===== config.mk =====
export PLATFORM = ihp-sg13g2
export DESIGN_NAME = data_access_sequencer
export DESIGN_NICKNAME = d
export VERILOG_FILES = /design/src/rtl/data_access_sequencer.sv
export SDC_FILE = /design/constraint.sdc
export NUM_CORES = 1
export LEC_CHECK = 0
export BUFFER_PORTS_ARGS = -buffer_cell sg13g2_buf_2
export CAP_MARGIN = 20
export CELL_PAD_IN_SITES_DETAIL_PLACEMENT = 0
export CELL_PAD_IN_SITES_GLOBAL_PLACEMENT = 2
export CORE_MARGIN = 30
export CORE_UTILIZATION = 37
export CTS_BUF_LIST = sg13g2_buf_8 sg13g2_buf_16
export CTS_CLUSTER_SIZE = 4
export DETAILED_ROUTE_END_ITERATION = 10
export GPL_TIMING_DRIVEN = 0
export PLACE_DENSITY_LB_ADDON = 0.1
export SLEW_MARGIN = 30
export SYNTH_ARGS = -nofsm -noshare
export SYNTH_HDL_FRONTEND = slang
export SYNTH_SLANG_ARGS = --single-unit
export TNS_END_PERCENT = 50

===== constraint.sdc =====
create_clock -name clk -period 6.16 [get_ports clk]
set_input_delay 0.616 -clock clk [delete_from_list [all_inputs] [get_ports clk]]
set_output_delay 0.616 -clock clk [all_outputs]
set_load 0.02 [all_outputs]

===== src/rtl/data_access_sequencer.sv =====
// rtl/data_access_sequencer.sv - load/store/fetch sequencer that splits boundary-crossing accesses into bus beats
module data_access_sequencer #(
    parameter int ADDR_WIDTH = 32,
    parameter int DATA_WIDTH = 32
) (
    input  logic                    clk,
    input  logic                    reset,
    input  logic                    enable,
    input  logic                    req_valid,
    output logic                    req_ready,
    input  logic [1:0]              req_op,
    input  logic [1:0]              req_size,
    input  logic                    req_signed,
    input  logic [ADDR_WIDTH-1:0]   req_addr,
    input  logic [31:0]             req_wdata,
    output logic                    bus_valid,
    input  logic                    bus_ready,
    output logic                    bus_write,
    output logic                    bus_instr,
    output logic [ADDR_WIDTH-1:0]   bus_addr,
    output logic [DATA_WIDTH/8-1:0] bus_byteen,
    output logic [DATA_WIDTH-1:0]   bus_wdata,
    input  logic                    bus_rvalid,
    input  logic [DATA_WIDTH-1:0]   bus_rdata,
    output logic                    rsp_valid,
    output logic [31:0]             rsp_rdata,
    output logic                    busy
);
    localparam int BYTES = DATA_WIDTH / 8;
    localparam int OFFW  = $clog2(BYTES);
    localparam logic [1:0] OP_INSTR = 2'd0;
    localparam logic [1:0] OP_READ  = 2'd1;
    localparam logic [1:0] OP_WRITE = 2'd2;
    localparam logic [1:0] OP_RSVD  = 2'd3;

    typedef enum logic [2:0] {IDLE, ISSUE0, WAIT0, ISSUE1, WAIT1, RESP} state_t;

    state_t                  state_q, state_d;
    logic [1:0]              op_q, op_d;
    logic [2:0]              size_q, size_d;
    logic                    signed_q, signed_d;
    logic [ADDR_WIDTH-1:0]   addr_q, addr_d;
    logic [31:0]             wdata_q, wdata_d;
    logic [31:0]             result_q, result_d;

    logic [OFFW-1:0]         off;
    logic [3:0]              avail, n0, n1, rm0, rms;
    logic [7:0]              lm0, lm1;
    logic                    split, is_read, beat1;
    logic [ADDR_WIDTH-1:0]   beat0_addr;
    logic [31:0]             ext;

    function automatic logic [31:0] lanes_to_bits(input logic [3:0] m);
        logic [31:0] b;
        for (int j = 0; j < 4; j++) b[8*j +: 8] = {8{m[j]}};
        return b;
    endfunction

    // n0 bytes come from beat0, the remaining n1 from the next bus word
    assign off        = addr_q[OFFW-1:0];
    assign avail      = 4'(BYTES) - 4'(off);
    assign n0         = ({1'b0, size_q} < avail) ? {1'b0, size_q} : avail;
    assign n1         = {1'b0, size_q} - n0;
    assign split      = (n1 != 4'd0);
    assign is_read    = (op_q == OP_INSTR) || (op_q == OP_READ);
    assign lm0        = 8'hFF >> (4'd8 - n0);
    assign lm1        = 8'hFF >> (4'd8 - n1);
    assign rm0        = 4'hF >> (4'd4 - n0);
    assign rms        = 4'hF >> (4'd4 - {1'b0, size_q});
    assign beat0_addr = {addr_q[ADDR_WIDTH-1:OFFW], {OFFW{1'b0}}};

    always_ff @(posedge clk or posedge reset) begin
        if (reset) begin
            state_q  <= IDLE;
            op_q     <= '0;
            size_q   <= '0;
            signed_q <= 1'b0;
            addr_q   <= '0;
            wdata_q  <= '0;
            result_q <= '0;
        end else begin
            state_q  <= state_d;
            op_q     <= op_d;
            size_q   <= size_d;
            signed_q <= signed_d;
            addr_q   <= addr_d;
            wdata_q  <= wdata_d;
            result_q <= result_d;
        end
    end

    always_comb begin
        state_d  = state_q;
        op_d     = op_q;
        size_d   = size_q;
        signed_d = signed_q;
        addr_d   = addr_q;
        wdata_d  = wdata_q;
        result_d = result_q;
        case (state_q)
            IDLE: if (req_valid && req_ready) begin
                state_d  = (req_op == OP_RSVD) ? RESP : ISSUE0;
                op_d     = req_op;
                signed_d = req_signed;
                wdata_d  = req_wdata;
                result_d = '0;
                case (req_size)
                    2'd0:    size_d = 3'd1;
                    2'd1:    size_d = 3'd2;
                    default: size_d = 3'd4;
                endcase
                addr_d = req_addr;
                if (req_op == OP_INSTR) begin
                    size_d = 3'd4;
                    addr_d = {req_addr[ADDR_WIDTH-1:2], 2'b00};
                end
            end
            ISSUE0: if (bus_ready) state_d = is_read ? WAIT0 : (split ? ISSUE1 : RESP);
            WAIT0: if (bus_rvalid) begin
                state_d  = split ? ISSUE1 : RESP;
                result_d = 32'(bus_rdata >> {off, 3'b000}) & lanes_to_bits(rm0);
            end
            ISSUE1: if (bus_ready) state_d = is_read ? WAIT1 : RESP;
            WAIT1: if (bus_rvalid) begin
                state_d  = RESP;
                result_d = result_q | ((bus_rdata[31:0] << {n0, 3'b000}) & lanes_to_bits(rms));
            end
            RESP: if (enable) state_d = IDLE;
            default: state_d = IDLE;
        endcase
    end

    always_comb begin
        beat1      = (state_q == ISSUE1);
        bus_valid  = (state_q == ISSUE0) || beat1;
        bus_write  = bus_valid && (op_q == OP_WRITE);
        bus_instr  = bus_valid && (op_q == OP_INSTR);
        bus_addr   = '0;
        bus_byteen = '0;
        bus_wdata  = '0;
        if (bus_valid) begin
            bus_addr   = beat1 ? beat0_addr + ADDR_WIDTH'(BYTES) : beat0_addr;
            bus_byteen = beat1 ? BYTES'(lm1) : BYTES'(lm0 << off);
            bus_wdata  = beat1 ? DATA_WIDTH'(wdata_q >> {n0, 3'b000})
                               : (DATA_WIDTH'(wdata_q) << {off, 3'b000});
        end
        // instruction fetches are always full 4-byte words and never extended
        ext = result_q;
        if (op_q == OP_READ && signed_q) begin
            if (size_q == 3'd1)      ext = {{24{result_q[7]}}, result_q[7:0]};
            else if (size_q == 3'd2) ext = {{16{result_q[15]}}, result_q[15:0]};
        end
        if (!is_read) ext = '0;
        rsp_valid = (state_q == RESP);
        rsp_rdata = rsp_valid ? ext : '0;
        busy      = (state_q != IDLE);
        req_ready = (state_q == IDLE) && enable && !reset;
    end
endmodule

==> results.md, run 1 <==
- Status: complete, but fails checks
- Failing checks: max-fanout violations
- Metal3 Wirelength: 21640 um
- Mapped cell area: 13830 sq um
- Syn avg cell area: 14.79 sq um
- Slew Limit Fails: 0
- # Taps: 0
- Most frequent cells after synthesis: mux2_1, dfrbpq_1, nand2_1, nor2_1, a21oi_1
- CP required: 5.54 ns
- # hold bufs at CTS: 0
- DR pass1 iterations: 5
- CTS tree: built
- Final wirelength: 46380 um
- IO Pins: 213
- Synth unique cells: 34
- Tmin final: 2.858 ns
- Slew HR: 0.7978
- Setup Buffers After CTS: 0
- Post-DP Area: 16290 sq um
- WS Path Type: flip-flop to primary output
- #FFs+latches synth: 105
- Die span in x: 253.3 um
- Most numerous cell on the critical path: buf_1
- Hold Vio Cnt, Final: 0
- Final Setup Violations: 0
- P&R area growth vs syn: 23.50%
- Worst-Skew Late Latency: 0.31 ns
- Crit. End Element: primary output
- CTS H-tree lvls: 4
- Mapped Cells: 935
- Register area: 5144 sq um
- Initial core utilization: 0.3718
- Fin nets: 1348
- Top-area cell type share of the netlist area: 0.3720
- Largest area contributor in the netlist: dfrbpq_1
- Congestion Overflow GR: 0
- Max VDD drop: 0.003946 V
- Cts bufs inserted: 17
- Setup Skew: 0.01611 ns
- Area of the multi-input gates: 7764 sq um
- Post-synthesis sequential area ratio: 0.3720
- Drt wl/cell: 37.22 um
- Clock sink total: 105
- CP arrival: 2.24 ns
- Max Used Layer: Metal4
- Predominant post-synthesis flop cell: dfrbpq_1
- Fillers: 2386
- Synthesis warning total: 1
- DRT iter0 DRCs: 448
- Via density: 6.257
- Maximum clock path buffer count: 2
- Remaining DRCs: 0
- Worst Tran Pin Value: 0.5069 ns
- Number of global-route vias before repair: 8282
- N_diodes: 0
- Hold Crit Class: flip-flop to flip-flop
- Layout cell share with drive strength beyond 1: 0.2239
- All-Layer GR Usage: 0.09364
- Crit-path slowest cell: dfrbpq_1
- Final ANT Viol Nets: 0
- CP Launch Type: flip-flop
- CORE AREA: 37200 sq um
- Final period util: 0.4640
- FMAX: 349.9 MHz
- Count leader, synth: mux2_1
- Setup TNS: 0 ns
- # rows: 51
- Final Cell Area: 17080 sq um
- Vias: 7796
- Die Area: 64180 sq um
- Post-DP HPWL: 37960 um
- CTS root buffer: buf_8
- Largest net degree at the start of global routing: 17
- Cell area power density: 238.2 nW/um^2
- MaxCap Viol Count: 0
- Crit path max fanout: 8
- Largest cells by area after synthesis: dfrbpq_1, mux2_1, nand2_1
- Initial antenna violation count: 0
- GP Congestion: 0.5607
- WL Metal2: 23150 um
- Setup repair after global routing missed its margin: no
- Max-fanout violation count: 1
- CP peak stage delay: 0.19 ns
- Worst-path clk slew: 0.03 ns
- Die height: 253.3 um
- First-pass GRT wire length: 66170 um
- Resized Gates After CTS: 0
- Leakage power: 1328 nW
- # port buffers: 209
- DR WL Metal4: 1585 um
- Crit path cell chain: buf_8 -> buf_1 -> nand3b_1 -> buf_4 -> buf_1 -> nor4_1 -> buf_2 -> buf_1 -> nand3_1 -> or3_1 -> a21oi_1 -> buf_2
[placed cells by master, fill, tap and decap left out, drive strengths merged]
| master | instances |
|---|---|
| inv | 50 |
| and4 | 1 |
| or4 | 1 |
| nand3 | 33 |
| nand2 | 105 |
| nor2b | 15 |
| nor2 | 93 |
| dfrbpq | 105 |
| a21o | 7 |
| a22oi | 66 |
| buf | 382 |
| nand4 | 16 |
| xnor2 | 6 |
| a221oi | 18 |
| or3 | 6 |
| xor2 | 19 |
| nor3 | 10 |
| o21ai | 58 |
| mux2 | 128 |
| nor4 | 5 |
| and3 | 1 |
| a21oi | 76 |
| and2 | 30 |
| nand3b | 4 |
| or2 | 5 |
| nand2b | 4 |
| tielo | 2 |
[logic make-up (layout without fill, tap and decap cells)]
family / Yosys count / count (layout) / share of synthesized area
AO/OA/AOI/OAI: 225 / 225 / 0.1682
XOR/XNOR: 25 / 25 / 0.02624
multiplexers: 128 / 128 / 0.1680
buffers and inverters: 122 / 432 / 0.06614
AND/OR/NAND/NOR: 329 / 329 / 0.1989
other: 1 / 2 / 0.0005249
flip-flops: 105 / 105 / 0.3720
[area by class of cell]
class                   count  share of cell area
clock inverters             7            0.002231
clock buffers              17             0.04388
multi-input cells         707              0.4546
repair buffers            286              0.1437
plain buffers              79             0.03984
inverters                  43             0.01370
tie cells                   2           0.0008499
flip-flops and latches    105              0.3012
[worst max-delay path: cells and delay by family (launching register included)]
family                 cells  cell delay (ns)
buffers and inverters      7             0.98
and+or+nand+nor            4             0.69
DFF                        1             0.19
AOI/OAI and AO/OA          1             0.08
[metal layers]
metal,vias to the layer above,global-route usage
Metal1,3987,-
Metal2,3620,0.2223
Metal3,189,0.1566
Metal4,0,0.002398
Metal5,-,0
[flip-flops by register name (all words and copies together), names as in the netlist]
signal and cells:
op_q 2, size_q 3, wdata_q 32, addr_q 32, state_q 3, signed_q 1, result_q 32
[path summary, 6_finish.rpt]
kind | startpoint | to | slack [ns] | cells after the start
max in group asynchronous | reset | wdata_q[1]$_DFFE_PP0P_ | 4.61 | 6
min in group asynchronous | reset | result_q[28]$_DFFE_PP0P_ | 0.80 | 3
setup / recovery | state_q[1]$_DFFE_PP0P_ | bus_addr[18] | 3.30 | 12
hold reg to reg | result_q[19]$_DFFE_PP0P_ | result_q[19]$_DFFE_PP0P_ | 0.30 | 2
setup reg to reg | state_q[1]$_DFFE_PP0P_ | addr_q[7]$_DFFE_PP0P_ | 4.17 | 12
hold / removal | result_q[19]$_DFFE_PP0P_ | result_q[19]$_DFFE_PP0P_ | 0.30 | 2
[report_power, final]
group / internal, mW / switching [mW]
Combinational: 0.809 / 1.11
Sequential: 1.35 / 0.191
Clock: 0.393 / 0.217
Total: 2.55 / 1.51
[metrics by stage]
stage | std cells | hold slack [ns] | worst slack (ns) | utilization | power [mW]
floorplan | 936 | 0.2802 | 3.531 | - | 2.740
global placement | 1145 | 0.2941 | 2.563 | 0.4229 | 3.388
detailed placement | 1222 | 0.2951 | 3.611 | 0.4380 | 3.469
CTS | 1246 | 0.3040 | 3.255 | 0.4591 | 4.089
global route | 1246 | 0.3291 | 3.024 | 0.4591 | 4.320
finish | 1246 | 0.2994 | 3.302 | 0.4591 | 4.068
(Power assumes the default switching activity.)
==> inputs of run 2 (changes only) <==
- CORE_UTILIZATION: 37 -> 35
- clock period: 6.16 -> 2.8 ns (I/O delays scaled with it)
==> results.md, run 2 (synthesis results as in run 1) <==
- CTS H-tree lvls: 4 (unchanged)
- CP Launch Type: flip-flop
- # hold bufs at CTS: 0 (unchanged)
- Cell area power density: 525.9 nW/um^2 (+120%)
- CTS root buffer: buf_8
- Status: complete, but fails checks
- Worst R2R Path Depth: 12 (unchanged)
- CORE AREA: 38970 sq um (+4.8%)
- Regs by FF count: addr_q x32, result_q x32, wdata_q x32
- P&R area growth vs syn: 23.50% (unchanged)
- Cts bufs inserted: 17 (unchanged)
- Maximum clock path buffer count: 2 (unchanged)
- Worst-path clk slew: 0.03 ns (about the same)
- CTS tree: built
- Largest net degree at the start of global routing: 17 (unchanged)
- Failing checks: max-fanout violations
- Hold path depth: 3 (+1)
- Final ANT Viol Nets: 0 (unchanged)
- Reg2reg start: state_q[1]$_DFFE_PP0P_
- Initial core utilization: 0.3549 (-0.01686)
- Fin nets: 1348 (unchanged)
- MaxCap Viol Count: 0 (unchanged)
- Final period util: 0.8859
- DR pass1 iterations: 6 (+1)
- Area of the multi-input gates: 7764 sq um (unchanged)
- Crit Reg-Reg Endpoint: addr_q[7]$_DFFE_PP0P_
- Max VDD drop: 0.009323 V (+140%)
- N_diodes: 0 (unchanged)
- Die height: 258.8 um (+2.1%)
- Layout cell share with drive strength beyond 1: 0.2239 (unchanged)
- Remaining DRCs: 0 (unchanged)
- Final Setup Violations: 0 (unchanged)
- Slew HR: 0.7758 (-0.02202)
- Die span in x: 258.8 um (+2.1%)
- Fillers: 2495 (+4.6%)
- IO Pins: 213 (unchanged)
- All-Layer GR Usage: 0.09422 (+0.0005783)
- Tmin final: 2.480 ns
- Setup Skew: 0.01871 ns (+0.002605 ns)
- Worst Tran Pin Value: 0.5621 ns (+0.05521 ns)
- Congestion Overflow GR: 0 (unchanged)
- CP required: 2.52 ns (-3.02 ns)
- # Taps: 0 (unchanged)
- CP arrival: 2.20 ns (-0.04 ns)
- Crit path to: bus_addr[18]
- Hold slack: 0.1312 ns (-0.1682 ns)
- Hold Vio Cnt, Final: 0 (unchanged)
- Crit path max fanout: 8 (unchanged)
- Commonest non-fill, non-tap cell in the layout: buf_2
- DRT iter0 DRCs: 449 (+0.22%)
- Commonest cells after routing, fill and taps aside: buf_2, mux2_1, buf_1
- Die Area: 66960 sq um (+4.3%)
- Hold Crit Class: input port to flip-flop
- Setup repair after global routing missed its margin: no
- Number of global-route vias before repair: 8205 (-0.93%)
- Vias: 7868 (+0.92%)
- Clock sink total: 105 (unchanged)
- CP startpoint: state_q[1]$_DFFE_PP0P_
- Initial antenna violation count: 0 (unchanged)
- Drt wl/cell: 38.57 um (+3.6%)
- Via density: 6.315 (+0.92%)
- Final wirelength: 48060 um (+3.6%)
- # rows: 52 (+2.0%)
- FMAX: 403.2 MHz
- Leakage power: 1445 nW (+8.8%)
- R2r setup slk: 0.84 ns (-3.33 ns)
- # port buffers: 209 (unchanged)
- Resized Gates After CTS: 0 (unchanged)
- Post-DP HPWL: 39260 um (+3.4%)
- GP Congestion: 0.5407 (-3.6%)
- Worst-Skew Late Latency: 0.32 ns (about the same)
- Crit. End Element: primary output
- Final core utilization: 0.4383 (-0.02082)
- Max-fanout violation count: 1 (unchanged)
- First-pass GRT wire length: 67920 um (+2.7%)
- Setup Buffers After CTS: 0 (unchanged)
- Final Power: 8.982 mW (+120%)
- Register area: 5144 sq um (unchanged)
- WS Path Type: flip-flop to primary output
- Slew Limit Fails: 0 (unchanged)
-- run 2: cell counts in the layout (fill, tap and decap cells not counted) --
Identical to the previous run, type by type.
-- run 2: per-layer routing --
layer,vias to the layer above,global-route usage,routed length (um)
Metal1,3990,-,-
Metal4,2,0.004636,1885
Metal5,-,0,30
Metal3,215,0.1522,21680
Metal2,3661,0.2283,24470
-- run 2: layout make-up --
type                            instances  share of cell area
Multi-Input combinational cell        707              0.4546
Clock buffer                           17             0.04388
Inverter                               43             0.01370
Tie cell                                2           0.0008499
Timing Repair Buffer                  286              0.1437
Clock inverter                          7            0.002231
Buffer                                 79             0.03984
Sequential cell                       105              0.3012
-- run 2: worst min path at each step --
| stage | from | endpoint |
|---|---|---|
| detailed placement | result_q[20]$_DFFE_PP0P_ | result_q[20]$_DFFE_PP0P_ |
| floorplan | result_q[16]$_DFFE_PP0P_ | result_q[16]$_DFFE_PP0P_ |
| CTS | req_wdata[9] | wdata_q[9]$_DFFE_PP0P_ |
| finish | req_addr[1] | addr_q[1]$_DFFE_PP0P_ |
| global route | req_addr[1] | addr_q[1]$_DFFE_PP0P_ |
| global placement | result_q[21]$_DFFE_PP0P_ | result_q[21]$_DFFE_PP0P_ |
-- run 2: critical path, cell delays in order (launching register included) --
cell and delay [ns]:
dfrbpq_1 0.19, buf_8 0.07, buf_1 0.14, nand3b_1 0.17, buf_4 0.12, buf_1 0.17, nor4_1 0.15, buf_2 0.14
buf_1 0.18, nand3_1 0.18, or3_1 0.16, a21oi_1 0.08, buf_2 0.13
-- run 2: power breakdown --
group | internal, mW | total [mW] | switching (mW)
Combinational | 1.78 | 4.25 | 2.47
Clock | 0.865 | 1.34 | 0.478
Sequential | 2.97 | 3.39 | 0.419
Total | 5.62 | 8.98 | 3.36
-- run 2: stage by stage --
stage               setup TNS [ns]  instances  cell area (sq um)  setup WS (ns)
finish                           0       1246              17080         0.3196
global route                     0       1246              17080        0.06073
CTS                              0       1246              17080         0.2659
detailed placement               0       1222              16290         0.6073
global placement            -43.65       1145              15730        -0.4652
floorplan                        0        936              13840         0.5070
==> inputs of run 3 (changes only) <==
- ABC_AREA: not set -> 0
- BUFFER_PORTS_ARGS: -buffer_cell sg13g2_buf_2 -> -buffer_cell sg13g2_buf_1
==> results.md, run 3 (synthesis results as in run 1) <==
- Status: complete, but fails checks
- Failing checks: max-fanout violations
- Initial core utilization: 0.3549 (unchanged)
- CP peak stage delay: 0.19 ns (about the same)
- Buf/Inv on CP: 7 (unchanged)
- Setup repair after global routing missed its margin: no
- CTS H-tree lvls: 4 (unchanged)
- Setup TNS: 0 ns (unchanged)
- Final Setup Violations: 0 (unchanged)
- Final ANT Viol Nets: 0 (unchanged)
- Vias: 7929 (+0.78%)
- Tmin final: 2.511 ns (+0.03084 ns)
- Initial antenna violation count: 0 (unchanged)
- Final period util: 0.8969 (+0.01102)
- Die Area: 66960 sq um (unchanged)
- CTS tree: built
- # Taps: 0 (unchanged)
- CP arrival: 2.23 ns (+0.03 ns)
- Crit path max fanout: 8 (unchanged)
- Hold Crit Class: input port to flip-flop
- Resized Gates After CTS: 0 (unchanged)
- WS Path Type: flip-flop to primary output
- Crit path cell chain: buf_8 -> buf_1 -> nand3b_1 -> buf_4 -> buf_1 -> nor4_1 -> buf_2 -> buf_1 -> nand3_1 -> or3_1 -> a21oi_1 -> buf_1
- CP Launch Type: flip-flop
- Dpl ws: 0.6124 ns (+0.005086 ns)
- Via density: 6.364 (+0.78%)
- CP top delay family: buffers and inverters
- N_diodes: 0 (unchanged)
- # hold bufs at CTS: 0 (unchanged)
- CORE AREA: 38970 sq um (unchanged)
- DRT iter0 DRCs: 469 (+4.5%)
- Final core utilization: 0.4286 (-0.009732)
- Cts bufs inserted: 17 (unchanged)
- Layout cell share with drive strength beyond 1: 0.05618 (-0.1677)
- Max-fanout violation count: 1 (unchanged)
- Worst Tran Pin Value: 0.5961 ns (+0.03399 ns)
- Worst-Skew Late Latency: 0.31 ns (about the same)
- Die height: 258.8 um (unchanged)
- Largest net degree at the start of global routing: 17 (unchanged)
- All-Layer GR Usage: 0.09399 (-0.0002310)
- DR pass1 iterations: 4 (-2)
- Remaining DRCs: 0 (unchanged)
- GP Congestion: 0.5421 (+0.26%)
- CP required: 2.52 ns (about the same)
- Metal3 Wirelength: 21800 um (+0.59%)
- Die span in x: 258.8 um (unchanged)
- Hold Vio Cnt, Final: 0 (unchanged)
- Setup Buffers After CTS: 0 (unchanged)
- Fin nets: 1348 (unchanged)
- Slew Limit Fails: 0 (unchanged)
- Slew HR: 0.7623 (-0.01356)
- Final wirelength: 47740 um (-0.66%)
- P&R area growth vs syn: 20.76%
- Commonest non-fill, non-tap cell in the layout: buf_1
- Max VDD drop: 0.007982 V (-14%)
- Crit. End Element: primary output
- DR WL Metal4: 1984 um (+5.3%)
- CTS root buffer: buf_8
- First-pass GRT wire length: 67620 um (-0.45%)
- Max Used Layer: Metal4
- Congestion Overflow GR: 0 (unchanged)
- IO Pins: 213 (unchanged)
- Drt wl/cell: 38.31 um (-0.66%)
- Setup Skew: 0.002735 ns (-0.01598 ns)
- # rows: 52 (unchanged)
- # port buffers: 209 (unchanged)
- Number of global-route vias before repair: 8252 (+0.57%)
- Cell area power density: 530.3 nW/um^2 (+0.84%)
- Leakage power: 1453 nW (+0.60%)
- Post-DP HPWL: 39100 um (-0.43%)
- Commonest cells after routing, fill and taps aside: buf_1, mux2_1, nand2_1, dfrbpq_1, nor2_1
- Regs by FF count: addr_q x32, result_q x32, wdata_q x32
- Final worst slack: 0.2888 ns (-0.03084 ns)
- Worst-path clk slew: 0.03 ns (about the same)
- MaxCap Viol Count: 0 (unchanged)
- WL Metal2: 23950 um (-2.1%)
- Most numerous cell on the critical path: buf_1
- Clock sink total: 105 (unchanged)
- Maximum clock path buffer count: 2 (unchanged)
- Crit-path slowest cell: dfrbpq_1
- FMAX: 398.2 MHz (-1.2%)
## run 3: worst paths after layout
| kind | startpoint | to | slack [ns] | depth (start not counted) |
|---|---|---|---|---|
| max | state_q[1]$_DFFE_PP0P_ | bus_addr[18] | 0.29 | 12 |
| min | req_addr[27] | addr_q[27]$_DFFE_PP0P_ | 0.13 | 3 |
| max reg2reg | state_q[1]$_DFFE_PP0P_ | addr_q[7]$_DFFE_PP0P_ | 0.82 | 12 |
| min reg2reg | result_q[16]$_DFFE_PP0P_ | result_q[16]$_DFFE_PP0P_ | 0.30 | 2 |
| max in group asynchronous | reset | wdata_q[22]$_DFFE_PP0P_ | 1.42 | 6 |
| min in group asynchronous | reset | result_q[6]$_DFFE_PP0P_ | 0.49 | 3 |
## run 3: cell type report
class / instances / area (sq um)
plain buffers: 79 / 680.4
clock buffers: 17 / 749.3
clock inverters: 7 / 38.10
fillers: 2512 / 22270
inverters: 43 / 234.1
multi-input cells: 707 / 7764
flip-flops and latches: 105 / 5144
tie cells: 2 / 14.52
repair buffers: 286 / 2076
## run 3: metrics by stage
stage               hold slack, ns  cells  cell area [sq um]  power [mW]
floorplan                   0.2802    936              13840       6.028
finish                      0.1289   1246              16700       8.856
CTS                         0.1084   1246              16700       8.911
detailed placement          0.2967   1222              15910       7.533
global route               0.09999   1246              16700       9.402
global placement            0.2927   1145              15350       7.357
## run 3: worst reg2reg max path, stage delays in order (launching register included)
cell and delay, ns:
dfrbpq_1 0.18, buf_8 0.07, buf_1 0.14, or3_1 0.19, nor4_1 0.12, buf_2 0.12
buf_1 0.21, buf_2 0.16, buf_1 0.19, buf_2 0.14, buf_1 0.19, nand2_1 0.10
o21ai_1 0.04
## run 3: layer usage
metal	vias to the layer above	GRT usage
Metal4	0	0.004179
Metal1	3984	-
Metal2	3702	0.2268
Metal3	243	0.1529
Metal5	-	0
## run 3: power breakdown
group | switching [mW] | internal, mW
combinational | 2.46 | 1.66
sequential | 0.412 | 2.97
clock | 0.488 | 0.864
total | 3.36 | 5.50
